$ cat src/rtl/tea_ctl_pkg.sv
// rtl/tea_ctl_pkg.sv - shared types, defaults and round-robin pick for tea_arbiter
// Purpose: FSM state enum, default parameter constants and the
//          combinational round-robin selection used by the arbiter.
// Ports:   none (package).
package tea_ctl_pkg;

  localparam int N_DEF       = 4;
  localparam int W_DEF       = 32;
  localparam int SYNC_DEF    = 2;
  localparam int TIMEOUT_DEF = 1024;
  localparam int NMAX        = 16;

  typedef enum logic [1:0] {IDLE, REQ, DROP, RSP} tea_arb_state_t;

  // Equivalent to rotating req by last+1, finding the first one and adding
  // the offset back modulo n. Walks offsets 1..n so the client just served
  // (offset n) has the lowest priority.
  function automatic int rr_pick(input logic [NMAX-1:0] req, input int last, input int n);
    int   pick;
    int   idx;
    logic found;
    pick  = 0;
    found = 1'b0;
    for (int k = 1; k <= NMAX; k++) begin
      if (k <= n && !found) begin
        idx = (last + k) % n;
        if (req[idx[3:0]]) begin
          pick  = idx;
          found = 1'b1;
        end
      end
    end
    return pick;
  endfunction

endpackage

$ cat src/rtl/tea_arbiter_if.sv
// rtl/tea_arbiter_if.sv - client, core and response signal bundle for tea_arbiter
// Purpose: groups the client request bus, the core req/ack datapath and the
//          response channel.
// Ports:   cl_req/cl_wdata/cl_gnt (clients), eng_req/eng_wdata/eng_ack/
//          eng_rdata (cipher core), rsp_valid/rsp_ready/rsp_id/rsp_data/
//          rsp_err (response), busy (status).
//          master: arbiter side; slave: clients/core/consumer side.
interface tea_arbiter_if #(
  parameter int N = 4,
  parameter int W = 32
);
  localparam int IDW = $clog2(N);

  logic [N-1:0]   cl_req;
  logic [N*W-1:0] cl_wdata;
  logic [N-1:0]   cl_gnt;
  logic           eng_req;
  logic [W-1:0]   eng_wdata;
  logic           eng_ack;
  logic [W-1:0]   eng_rdata;
  logic           rsp_valid;
  logic           rsp_ready;
  logic [IDW-1:0] rsp_id;
  logic [W-1:0]   rsp_data;
  logic           rsp_err;
  logic           busy;

  modport master (
    input  cl_req, cl_wdata, eng_ack, eng_rdata, rsp_ready,
    output cl_gnt, eng_req, eng_wdata, rsp_valid, rsp_id, rsp_data, rsp_err, busy
  );

  modport slave (
    output cl_req, cl_wdata, eng_ack, eng_rdata, rsp_ready,
    input  cl_gnt, eng_req, eng_wdata, rsp_valid, rsp_id, rsp_data, rsp_err, busy
  );

endinterface

$ cat src/rtl/tea_sync.sv
// rtl/tea_sync.sv - multi-flop single-bit synchroniser
// Purpose: brings the asynchronous core ack into the arbiter clock domain.
// Ports:   clk, rst (async active-high, clears to 0), d_i (async input),
//          q_o (synchronised output, SYNC edges behind d_i).
module tea_sync #(
  parameter int SYNC = 2
) (
  input  logic clk,
  input  logic rst,
  input  logic d_i,
  output logic q_o
);

  logic [SYNC-1:0] sync_q;

  always_ff @(posedge clk or posedge rst) begin
    if (rst) sync_q <= '0;
    else     sync_q <= {sync_q[SYNC-2:0], d_i};
  end

  assign q_o = sync_q[SYNC-1];

endmodule

$ cat src/rtl/tea_arbiter.sv
// rtl/tea_arbiter.sv - round-robin arbiter/sequencer sharing one TEA core
// Purpose: grants one client at a time, runs a four-phase req/ack exchange
//          with the core and returns the result tagged with the client ID;
//          a watchdog aborts exchanges the core never acknowledges.
// Ports:   clk, rst (async active-high), bus (tea_arbiter_if.master).
module tea_arbiter
  import tea_ctl_pkg::*;
#(
  parameter int N       = N_DEF,
  parameter int W       = W_DEF,
  parameter int SYNC    = SYNC_DEF,
  parameter int TIMEOUT = TIMEOUT_DEF
) (
  input  logic          clk,
  input  logic          rst,
  tea_arbiter_if.master bus
);

  localparam int IDW = $clog2(N);
  localparam int WDW = (TIMEOUT < 1) ? 1 : $clog2(TIMEOUT + 1);

  tea_arb_state_t state_q, state_d;
  logic [IDW-1:0] last_q, last_d;
  logic [N-1:0]   gnt_q, gnt_d;
  logic           req_q, req_d;
  logic [W-1:0]   wdata_q, wdata_d;
  logic [IDW-1:0] id_q, id_d;
  logic [W-1:0]   data_q, data_d;
  logic           err_q, err_d;
  logic [WDW-1:0] wd_q, wd_d;

  logic           ack_s;
  logic [IDW-1:0] pick;
  logic           wd_exp;

  tea_sync #(.SYNC(SYNC)) u_ack_sync (
    .clk (clk),
    .rst (rst),
    .d_i (bus.eng_ack),
    .q_o (ack_s)
  );

  assign pick   = IDW'(rr_pick(NMAX'(bus.cl_req), int'(last_q), N));
  // TIMEOUT of 0 never expires, so the FSM waits on the core indefinitely.
  assign wd_exp = (TIMEOUT != 0) && (wd_q == WDW'(TIMEOUT - 1));

  always_ff @(posedge clk or posedge rst) begin
    if (rst) begin
      state_q <= IDLE;
      last_q  <= IDW'(N - 1);
      gnt_q   <= '0;
      req_q   <= 1'b0;
      wdata_q <= '0;
      id_q    <= '0;
      data_q  <= '0;
      err_q   <= 1'b0;
      wd_q    <= '0;
    end else begin
      state_q <= state_d;
      last_q  <= last_d;
      gnt_q   <= gnt_d;
      req_q   <= req_d;
      wdata_q <= wdata_d;
      id_q    <= id_d;
      data_q  <= data_d;
      err_q   <= err_d;
      wd_q    <= wd_d;
    end
  end

  always_comb begin
    state_d = state_q;
    last_d  = last_q;
    gnt_d   = '0;
    req_d   = req_q;
    wdata_d = wdata_q;
    id_d    = id_q;
    data_d  = data_q;
    err_d   = err_q;
    wd_d    = wd_q;
    unique case (state_q)
      IDLE: begin
        if (|bus.cl_req) begin
          gnt_d[pick] = 1'b1;
          wdata_d     = bus.cl_wdata[int'(pick)*W +: W];
          id_d        = pick;
          last_d      = pick;
          req_d       = 1'b1;
          wd_d        = '0;
          state_d     = REQ;
        end
      end
      REQ: begin
        // A real ack wins over a coincident watchdog expiry.
        if (ack_s) begin
          data_d  = bus.eng_rdata;
          err_d   = 1'b0;
          req_d   = 1'b0;
          wd_d    = '0;
          state_d = DROP;
        end else if (wd_exp) begin
          data_d  = '0;
          err_d   = 1'b1;
          req_d   = 1'b0;
          wd_d    = '0;
          state_d = DROP;
        end else begin
          wd_d = wd_q + 1'b1;
        end
      end
      DROP: begin
        if (!ack_s) begin
          state_d = RSP;
        end else if (wd_exp) begin
          data_d  = '0;
          err_d   = 1'b1;
          state_d = RSP;
        end else begin
          wd_d = wd_q + 1'b1;
        end
      end
      RSP: begin
        if (bus.rsp_ready) state_d = IDLE;
      end
      default: state_d = IDLE;
    endcase
  end

  assign bus.cl_gnt    = gnt_q;
  assign bus.eng_req   = req_q;
  assign bus.eng_wdata = wdata_q;
  assign bus.rsp_valid = (state_q == RSP);
  assign bus.rsp_id    = id_q;
  assign bus.rsp_data  = data_q;
  assign bus.rsp_err   = err_q;
  assign bus.busy      = (state_q != IDLE);

endmodule

$ cat src/flat_wrapper.sv
// flat-port wrapper written by rule: the top's interface ports become plain ports
module tea_arbiter_flat import tea_ctl_pkg::*;
#(
  parameter int N       = N_DEF,
  parameter int W       = W_DEF,
  parameter int SYNC    = SYNC_DEF,
  parameter int TIMEOUT = TIMEOUT_DEF
)
  (clk, rst, bus_cl_req, bus_cl_wdata, bus_eng_ack, bus_eng_rdata, bus_rsp_ready, bus_cl_gnt, bus_eng_req, bus_eng_wdata, bus_rsp_valid, bus_rsp_id, bus_rsp_data, bus_rsp_err, bus_busy);
  tea_arbiter_if #(.N(N), .W(W)) bus_i ();
  input  logic clk;
  input  logic rst;
  input wire logic [$bits(bus_i.cl_req)-1:0] bus_cl_req;
  input wire logic [$bits(bus_i.cl_wdata)-1:0] bus_cl_wdata;
  input wire logic [$bits(bus_i.eng_ack)-1:0] bus_eng_ack;
  input wire logic [$bits(bus_i.eng_rdata)-1:0] bus_eng_rdata;
  input wire logic [$bits(bus_i.rsp_ready)-1:0] bus_rsp_ready;
  output wire logic [$bits(bus_i.cl_gnt)-1:0] bus_cl_gnt;
  output wire logic [$bits(bus_i.eng_req)-1:0] bus_eng_req;
  output wire logic [$bits(bus_i.eng_wdata)-1:0] bus_eng_wdata;
  output wire logic [$bits(bus_i.rsp_valid)-1:0] bus_rsp_valid;
  output wire logic [$bits(bus_i.rsp_id)-1:0] bus_rsp_id;
  output wire logic [$bits(bus_i.rsp_data)-1:0] bus_rsp_data;
  output wire logic [$bits(bus_i.rsp_err)-1:0] bus_rsp_err;
  output wire logic [$bits(bus_i.busy)-1:0] bus_busy;
  assign bus_i.cl_req = bus_cl_req;
  assign bus_i.cl_wdata = bus_cl_wdata;
  assign bus_i.eng_ack = bus_eng_ack;
  assign bus_i.eng_rdata = bus_eng_rdata;
  assign bus_i.rsp_ready = bus_rsp_ready;
  assign bus_cl_gnt = bus_i.cl_gnt;
  assign bus_eng_req = bus_i.eng_req;
  assign bus_eng_wdata = bus_i.eng_wdata;
  assign bus_rsp_valid = bus_i.rsp_valid;
  assign bus_rsp_id = bus_i.rsp_id;
  assign bus_rsp_data = bus_i.rsp_data;
  assign bus_rsp_err = bus_i.rsp_err;
  assign bus_busy = bus_i.busy;
  tea_arbiter #(.N(N), .W(W), .SYNC(SYNC), .TIMEOUT(TIMEOUT)) u_core (.clk(clk), .rst(rst), .bus(bus_i));
endmodule
$ cat config.mk
export PLATFORM = asap7
export DESIGN_NAME = tea_arbiter_flat
export DESIGN_NICKNAME = d
export VERILOG_FILES = /design/src/rtl/tea_ctl_pkg.sv /design/src/rtl/tea_arbiter_if.sv /design/src/rtl/tea_sync.sv /design/src/rtl/tea_arbiter.sv /design/src/flat_wrapper.sv
export SDC_FILE = /design/constraint.sdc
export NUM_CORES = 1
export LEC_CHECK = 0
export BUFFER_PORTS_ARGS = -buffer_cell BUFx4_ASAP7_75t_R
export CORE_ASPECT_RATIO = 1.4
export CORE_MARGIN = 1.5
export CORE_UTILIZATION = 55
export CORNER = BC
export DETAILED_ROUTE_END_ITERATION = 8
export PLACE_DENSITY = 0.88
export SLEW_MARGIN = 40
export SYNTH_ARGS = -nofsm -noshare
export SYNTH_HDL_FRONTEND = slang
export SYNTH_SLANG_ARGS = --single-unit
$ cat constraint.sdc
# times in ps, capacitances in fF
create_clock -name clk -period 540 [get_ports clk]
set_input_delay 54 -clock clk [delete_from_list [all_inputs] [get_ports clk]]
set_output_delay 54 -clock clk [all_outputs]
set_load 1 [all_outputs]
Yosys cells after proc, flatten, opt, wreduce, memory -nomap -nowiden
Cells that the tools add are included.
{ "totals": {"out_inout_bits": 74, "reg_bits": 89} }
{ "op_classes": {"muxes": 49, "bitwise": 4, "reduce_logical": 16, "add_sub_neg": 5, "n_lt_le_gt_ge": 6, "n_shift": 1, "n_eq_ne": 10} }
{ "op_table": {"columns": ["operator", "n"], "rows": [
  ["indexed part select 128 x 8 -> 32 bit", 1],
  ["2-to-1 mux 32 bit", 3],
  ["one-hot mux 32 bit (2 select lines)", 1],
  ["2-to-1 mux 11 bit", 5],
  ["one-hot mux 11 bit (3 select lines)", 1],
  ["2-to-1 mux 2 bit", 13],
  ["less-than comparator 4 x 5 -> 1 bit, second input constant", 4],
  ["2-to-1 mux 1 bit", 16],
  ["binary-select mux 1 bit (select 3 bit)", 4],
  ["adder 11 x 1 -> 11 bit, second input constant", 1],
  ["== test 11 x 10 -> 1 bit, second input constant", 1],
  ["2-to-1 mux 4 bit", 2],
  ["one-hot mux 2 bit (4 select lines)", 1],
  ["AND reduction 4 bit", 2],
  ["OR reduction 2 bit", 4],
  ["inequality test 2 bit, second input constant", 3],
  ["inequality test 3 x 2 -> 1 bit, second input constant", 2],
  ["nonzero test 2 bit", 3],
  ["adder 2 x 1 -> 2 bit, second input constant", 2],
  ["adder 2 bit, second input constant", 2],
  ["AND 1 bit, first input constant", 4],
  ["== test 2 bit, second input constant", 2],
  ["one-hot mux 1 bit (2 select lines)", 2],
  ["AND reduction 2 bit", 2],
  ["other kinds (10)", 10]
]} }

Longest topological paths before layout
Gate-level depths: netlist (run 1).
{ "depth": {"depth_word": 18, "mapped_depth": 8, "depth_no_buf": 5} }

Cells and area by module
From an unflattened synthesis (run 1), not the netlist that was laid out.
{ "hier_totals": {"cells_unflattened": 754, "hier_area_um2": 101.462} }
{ "modules_own_cells": {"columns": ["module", "instances", "area_per_inst_um2", "cells_each"], "rows": [
  ["tea_arbiter", 1, 100.442, 748],
  ["tea_sync", 1, 1.021, 6]
]} }

Least setup slack after synthesis (run 1)
OpenSTA, ideal clock, no wires.
{ "synth_path": {"path_kind": "register to register", "from": "register u_core.wd_q[3]", "to": "register u_core.wd_q[1]", "arrival_time_ps": 208.2, "n_path_buf": 1, "path_slack_ps": 317.0, "stages_incl_launch_ff": 7, "path_cell_list": "DFFASRHQNx1 > OR4x1 > OR4x2 > OA211x2 > BUFx6f > NOR2x2 > AO221x2"} }
{ "synth_via": {"elab_chain_cells": 4, "word_cells_on_any_way": 6, "cone_classes": "2 x eq/ne; 3 x mux; 1 x reduce/logical"} }
{ "synth_rtl": {"columns": ["element", "line_no", "text"], "rows": [
  ["start, declared", "tea_arbiter.sv:30", "logic [WDW-1:0] wd_q, wd_d;"],
  ["start signal, assigned", "tea_arbiter.sv:67", "wd_q <= wd_d;"],
  ["== test 11 x 10 -> 1 bit (*)", "tea_arbiter.sv:45", "assign wd_exp = (TIMEOUT != 0) && (wd_q == WDW'(TIMEOUT - 1));"],
  ["2-to-1 mux 11 bit", "tea_arbiter.sv:101", "end else if (wd_exp) begin"],
  ["2-to-1 mux 11 bit", "tea_arbiter.sv:95", "if (ack_s) begin"],
  ["one-hot mux 11 bit (3 select lines)", "tea_arbiter.sv:81", "unique case (state_q)"]
]} }
Every way passes the cells marked *; elsewhere a longest branch is shown, timed or not.
A chain may end at the register's enable or synchronous reset.

Final worst setup path (run 1)
{ "layout_path": {"from": "register u_core.last_q[0]", "to": "register u_core.wdata_q[25] (netlist: u_core.bus.eng_wdata[25])"} }
{ "layout_via": {"elab_chain_cells": 13, "word_cells_on_any_way": 33, "cone_classes": "4 x add/sub; 1 x shift; 20 x mux; 4 x bitwise; 4 x reduce/logical"} }
{ "layout_rtl": {"columns": ["element", "line_no", "text"], "rows": [
  ["start, declared", "tea_arbiter.sv:23", "logic [IDW-1:0] last_q, last_d;"],
  ["start signal, assigned", "tea_arbiter.sv:50", "last_q <= IDW'(N - 1);"],
  ["start signal, assigned", "tea_arbiter.sv:60", "last_q <= last_d;"],
  ["adder 2 x 1 -> 2 bit", "tea_ctl_pkg.sv:26", "idx = (last + k) % n;"],
  ["OR reduction 2 bit (no source line)", null, null],
  ["AND 1 bit (no source line)", null, null],
  ["binary-select mux 1 bit (select 3 bit)", "tea_ctl_pkg.sv:27", "if (req[idx[3:0]]) begin"],
  ["2-to-1 mux 1 bit (implied by the code)", "tea_ctl_pkg.sv:27", null],
  ["2-to-1 mux 2 bit (2 in a row)", "tea_ctl_pkg.sv:27", null],
  ["2-to-1 mux 2 bit", "tea_ctl_pkg.sv:25", "if (k <= n && !found) begin"],
  ["2-to-1 mux 2 bit", "tea_ctl_pkg.sv:27", null],
  ["2-to-1 mux 2 bit", "tea_ctl_pkg.sv:25", null],
  ["2-to-1 mux 2 bit", "tea_ctl_pkg.sv:27", null],
  ["2-to-1 mux 2 bit (*)", "tea_ctl_pkg.sv:25", null],
  ["indexed part select 128 x 8 -> 32 bit (*)", "tea_arbiter.sv:85", "wdata_d = bus.cl_wdata[int'(pick)*W +: W];"],
  ["end signal, assigned", "tea_arbiter.sv:63", "wdata_q <= wdata_d;"],
  ["end, declared", "tea_arbiter.sv:26", "logic [W-1:0] wdata_q, wdata_d;"]
]} }
Every way passes the cells marked *; elsewhere a longest branch is shown, timed or not. The select of a mux whose other input is x is not followed.

==> results_dict.tcl, run 1 <==
set metrics [dict create \
    outcome "complete, no violations" \
    tightest_slew_ps 148 \
    synth_area_um2 78.6 \
    layout-drive-gt1-share_pct 49.3 \
    grt_usage_pct 11.6 \
    endpoint_kind "flip-flop" \
    syn_to_final_growth_pct 40.8 \
    yosys_warnings 1 \
    post-cts-setup-buffers 0 \
    cts_tree "done" \
    synth_top_cell_by_area "DFFASRHQNx1" \
    ys_seq_area_share_pct 42.9 \
    r2r_start "u_core.last_q[0]$_DFFE_PP1P_" \
    drv_slew 0 \
    io_pins 242 \
    dp_hpwl_um 1770 \
    crit_start "u_core.last_q[0]$_DFFE_PP1P_" \
    cts.path.max_buffers 2 \
    cp_max_fo 44 \
    grt_pass1_wl_um 3370 \
    r2r_cells 6 \
    place_congestion 0.578 \
    vias 6942 \
    cts_htree_levels 3 \
    leakage_nw 62.9 \
    synth_top_cells_by_count "93 x INVx1, 89 x DFFASRHQNx1, 76 x AND2x2" \
    fillers 696 \
    powerDensity_mw_per_mm2 13700 \
    yosysTopAreaCellShare_pct 42.9 \
    slew_headroom_pct 53.6 \
    die_h_um 17.1 \
    maxCapViolCount 0 \
    ys_types 35 \
    ir_drop_mv 4.62 \
    grt_pass1_vias 6563 \
    r2r_slack_ps 234 \
    dieArea_um2 225 \
    hold_depth 1 \
    min_period_ps 306 \
    ant_nets 0 \
    drc_errors 0 \
    hold_buffers 0 \
    dieWidth_um 13.1 \
    rr_endpoint "u_core.bus.eng_wdata[25]$_DFFE_PP0P_" \
    crit_type "reg -> reg" \
    root_buffer "BUFx4" \
    instances_no_fill 1007 \
    rsz0062_at_grt "false" \
    core_um2 138 \
    dp.cells 989 \
    clkTransAtPathRegs_ps 19 \
    worstPathArrival_ps 341 \
    cts.sinks 89 \
    rows 51 \
    post_cts_resized 0 \
    cp.required_ps 575 \
    fin_nets 1068 \
    fin_crit_sh_pct 56.7 \
    firstDrtPassIters 4 \
    synth_flop_cell "DFFASRHQNx1" \
    async_flop_share_pct 100 \
    routed_wl_um 2190 \
    fin_total_pwr_mw 1.52 \
    numCtsBuffers 9 \
    crit_path_start_kind "flip-flop" \
    diodes 0 \
    grt_max_degree 55 \
    ys_seq_elements 89 \
    first_iter_violations 159 \
    whs_ps 8.69 \
    hold_viol_final 0 \
    synth_most_common_cell "INVx1" \
    synthTopCellsByArea "DFFASRHQNx1 43%, OA211x2 9.5%, AND2x2 8.5%, INVx1 5.2%, AND3x1 4.4%" \
    crit_end "u_core.bus.eng_wdata[25]$_DFFE_PP0P_" \
    wl_per_cell_um 2.18 \
    synth_cells 594 \
    tns_ps 0 \
    worstSkewPairLatency_ps 48 \
    port_buffers 241 \
    min-delay-path-class "in -> reg" \
    timing.fmax_mhz 3270 \
    avgViaCountPerCell 6.89 \
    finClkSkew_ps 3.18 \
    start_util_pct 56.9 \
    grt-ovfl-total 0 \
    synth_area_per_cell_um2 0.132 \
    finalSetupViolCount 0 \
]
[power breakdown]
group | switching, mW | internal [mW] | total [mW]
logic | 0.372 | 0.514 | 0.886
registers | 0.0658 | 0.385 | 0.451
clock network | 0.0809 | 0.102 | 0.183
[layer usage]
metal,part of all wire [%],track usage (%),vias up,wire length (um)
M1,-,-,2560,-
M3,45,21.5,613,991
M7,0,0,-,0
M2,31,23.3,3639,677
M4,17,7.61,130,378
M6,0,0,0,0
M5,6.6,5.04,0,145
[per-stage QoR]
| step | utilization, % | setup WS, ps | instance area [um^2] |
|---|---|---|---|
| 3_5_place_dp | 78.1 | 212 | 108 |
| 3_3_place_gp | 77.4 | 217 | 107 |
| 2_1_floorplan | - | 252 | 82.5 |
| 4_1_cts | 79.7 | 246 | 110 |
| 5_1_grt | 80.1 | 231 | 111 |
| 6_report | 80.1 | 234 | 111 |
[cell type report]
type / count / area (um^2) / share of cell area [%]
clock buffer: 16 / 2.20 / 1.99
inverter: 93 / 4.08 / 3.69
multi-input combinational: 367 / 37.4 / 33.8
sequential: 89 / 33.7 / 30.5
tap: 102 / 2.97 / 2.69
tie: 89 / 3.89 / 3.52
timing repair buffer: 251 / 26.4 / 23.8
[cells by family (layout without fill, tap and decap cells)]
group	count (synthesis)	count (layout)	synth area share [%]
and+or+nand+nor	209	209	24.3
DFF	89	89	42.9
AOI/OAI and AO/OA	158	158	23.3
buffers and inverters	137	360	9.47
other	1	89	0.0556
[cell usage in the layout, fill, tap and decap left out, types with 2 or more instances in the layout]
master,Yosys,routed
BUFx4,0,250
INVx1,93,92
DFFASRHQNx1,89,89
TIEHIx1,1,89
AND2x2,76,76
OA211x2,64,64
AND3x1,40,40
AO21x1,37,37
NAND2x1,36,36
OR4x1,23,23
OA21x2,21,21
AO221x1,15,15
NOR2x1,12,12
BUFx8,0,6
AND4x1,5,5
OR2x2,4,4
AO221x2,4,4
BUFx3,2,4
AOI21x1,3,3
OR3x1,4,3
AND5x1,3,3
AOI211x1,2,2
OA22x2,2,2
OAI22x1,2,2
AO211x2,2,2
AOI221x1,2,2
AO22x1,2,2
BUFx6f,2,2
BUFx16f,0,2
BUFx12f,0,2
[sequential cells by signal, summed over array words and instances, names as in the netlist, 2 cells and up]
register	flops
u_core.last_q	2
u_core.bus.rsp_data	32
u_core.wd_q	11
u_core.u_ack_sync.sync_q	2
u_core.state_q	2
u_core.bus.cl_gnt	4
u_core.bus.rsp_id	2
u_core.bus.eng_wdata	32
[worst min path at each step]
stage	from	to	slack, ps
floorplan	u_core.u_ack_sync.sync_q[0]$_DFF_PP0_	u_core.u_ack_sync.sync_q[1]$_DFF_PP0_	31
global placement	u_core.u_ack_sync.sync_q[0]$_DFF_PP0_	u_core.u_ack_sync.sync_q[1]$_DFF_PP0_	31
detailed placement	u_core.u_ack_sync.sync_q[0]$_DFF_PP0_	u_core.u_ack_sync.sync_q[1]$_DFF_PP0_	32
CTS	bus_eng_ack	u_core.u_ack_sync.sync_q[0]$_DFF_PP0_	8
global route	bus_eng_ack	u_core.u_ack_sync.sync_q[0]$_DFF_PP0_	6
finish	bus_eng_ack	u_core.u_ack_sync.sync_q[0]$_DFF_PP0_	9
[worst max-delay path: stages, from the launching register on]
cell,delay (ps)
DFFASRHQNx1,59
AOI221x1,24
BUFx3,30
OAI21x1,62
BUFx3,52
AND3x1,25
OR4x1,12
No activity file was read; power rests on OpenSTA's default activity.
==> inputs of run 2 (changes only) <==
--- a/config.mk
+++ b/config.mk
@@ -8,10 +8,10 @@
 export BUFFER_PORTS_ARGS = -buffer_cell BUFx4_ASAP7_75t_R
 export CORE_ASPECT_RATIO = 1.4
 export CORE_MARGIN = 1.5
-export CORE_UTILIZATION = 55
+export CORE_UTILIZATION = 46
 export CORNER = BC
 export DETAILED_ROUTE_END_ITERATION = 8
-export PLACE_DENSITY = 0.88
+export PLACE_DENSITY = 0.79
 export SLEW_MARGIN = 40
 export SYNTH_ARGS = -nofsm -noshare
 export SYNTH_HDL_FRONTEND = slang
==> constraint.sdc (replaced) <==
# times in ps, capacitances in fF
create_clock -name clk -period 273 [get_ports clk]
set_input_delay 27.3 -clock clk [delete_from_list [all_inputs] [get_ports clk]]
set_output_delay 27.3 -clock clk [all_outputs]
set_load 1 [all_outputs]
==> run 2 against run 1 <==
Flip-flop and latch count did not move; largest cell class unchanged; fmax rose by 30%; power rose by 94%; critical path type unchanged.
==> results_dict.tcl, run 2 (synthesis gave the netlist of run 1 again) <==
set metrics [dict create \
    outcome "complete, no violations" \
    clkTransAtPathRegs_ps 23 \
    grt_pass1_wl_um 3350 \
    cts_tree "done" \
    cp.required_ps 309 \
    layout-drive-gt1-share_pct 51.5 \
    cp_max_fo 66 \
    worstPathArrival_ps 271 \
    dieWidth_um 14.1 \
    firstDrtPassIters 4 \
    drc_errors 0 \
    slew_headroom_pct 50.3 \
    fin_total_pwr_mw 2.94 \
    whs_ps 6.13 \
    cts_htree_levels 3 \
    leakage_nw 63.1 \
    grt_usage_pct 9.85 \
    first_iter_violations 109 \
    cpPeakStageDelay_ps 60 \
    place_congestion 0.564 \
    ir_drop_mv 12.3 \
    grt_max_degree 67 \
    p_sw_mw 1.07 \
    intPower_mw 1.88 \
    hold_viol_final 0 \
    utilization_pct 68.1 \
    io_pins 242 \
    die_h_um 18.5 \
    path_cells "AOI221x1 > OAI21x1 > BUFx6f > AND3x1 > OR4x1" \
    ant_nets 0 \
    min_period_ps 235 \
    switching_share_pct 36.2 \
    tightest_slew_ps 159 \
    pre_cts_ws_ps 44.0 \
    syn_to_final_growth_pct 44.2 \
    port_buffers 241 \
    cp_slowest_cell "DFFASRHQNx1" \
    vias 6915 \
    dieArea_um2 260 \
    rows 56 \
    grt_pass1_vias 6604 \
    wl_per_cell_um 2.07 \
    tns_ps 0 \
    start_util_pct 47.2 \
    grt-ovfl-total 0 \
    root_buffer "BUFx4" \
    share_clk_of_total_power_pct 10.2 \
    timing.fmax_mhz 4250 \
    final_common_cell "BUFx4" \
    finalSetupViolCount 0 \
    layout_common_cells "250 x BUFx4, 92 x INVx1, 89 x DFFASRHQNx1, 89 x TIEHIx1, 76 x AND2x2" \
    cts.sinks 89 \
    min-delay-path-class "in -> reg" \
    worstSkewPairLatency_ps 49 \
    crit_type "reg -> reg" \
    routed_wl_um 2190 \
    drv_slew 0 \
    diodes 0 \
    core_um2 167 \
    dp_hpwl_um 1710 \
    cts.path.max_buffers 2 \
    rsz0062_at_grt "false" \
    finClkSkew_ps 3.44 \
    fin_crit_sh_pct 86.1 \
    numCtsBuffers 9 \
    fin_nets 1109 \
    avgViaCountPerCell 6.54 \
    crit_path_start_kind "flip-flop" \
    layout_setup_ws_ps 38.0 \
    endpoint_kind "flip-flop" \
    worst-path-buf-inv 1 \
    seq_power_share_pct 29.9 \
    maxCapViolCount 0 \
    cp_top_family "flip-flops" \
    pwr-share-comb_pct 59.9 \
    powerDensity_mw_per_mm2 26000 \
]
==> run 2: cell types whose count changed in the layout (fill, tap and decap cells not counted), sizes merged <==
cell,previous run,this run
BUF,267,301
CKINVDC,0,3
INV,93,97
==> run 2: stage by stage <==
step | instances | area, um^2
2_1_floorplan | 682 | 82.5
3_3_place_gp | 1006 | 108
3_5_place_dp | 1006 | 108
4_1_cts | 1041 | 112
5_1_grt | 1058 | 113
6_report | 1058 | 113
==> run 2: cell type report <==
type	count	area, um^2
fill	875	53.2
clock buffer	9	0.919
clock inverter	7	1.37
tap	112	3.27
inverter	93	4.08
timing repair buffer	292	28.7
tie	89	3.89
sequential	89	33.7
multi-input combinational	367	37.4
==> run 2: final timing paths <==
kind	start	end	slack (ps)	depth (start not counted)
worst min-delay path	bus_eng_ack	u_core.u_ack_sync.sync_q[0]$_DFF_PP0_	6	3
worst max-delay path	u_core.last_q[0]$_DFFE_PP1P_	u_core.bus.eng_wdata[17]$_DFFE_PP0P_	38	5
worst min register to register	u_core.u_ack_sync.sync_q[0]$_DFF_PP0_	u_core.u_ack_sync.sync_q[1]$_DFF_PP0_	31	1
min in group asynchronous	rst	u_core.bus.eng_wdata[12]$_DFFE_PP0P_	9	3
max in group asynchronous	rst	u_core.bus.rsp_data[0]$_DFFE_PP0P_	189	4
worst max register to register	u_core.last_q[0]$_DFFE_PP1P_	u_core.bus.eng_wdata[17]$_DFFE_PP0P_	38	5
==> run 2: worst register-to-register path, stage by stage (launching register included) <==
cell and delay (ps):
DFFASRHQNx1 60, AOI221x1 33, OAI21x1 18, BUFx6f 21, AND3x1 76, OR4x1 13
==> run 2: timing repair <==
item                                   4_1_cts  5_1_grt
hold buffers                                19       17
endpoints found under the hold margin       30       17
resized for setup                            0        0
setup endpoints to repair                    0        0
setup buffers                                0        0
==> run 2: per-layer routing <==
metal  share of wire (%)  vias up  global-route usage, %  wire length [um]
M7                     0        -                      0                 0
M6                     0        2                      0                 0
M5                   7.5        2                   4.52               165
M4                    14      120                   5.77               312
M3                    47      551                   19.4              1040
M2                    31     3598                   18.9               677
M1                     -     2642                      -                 -
==> run 2: power groups by stage <==
stage	logic (mW)	registers, mW	clock network (mW)
finish	1.76	0.880	0.300
global placement	1.73	0.893	0
floorplan	1.24	0.880	0
detailed placement	1.75	0.896	0
global route	1.84	0.892	0.316
CTS	1.77	0.881	0.302
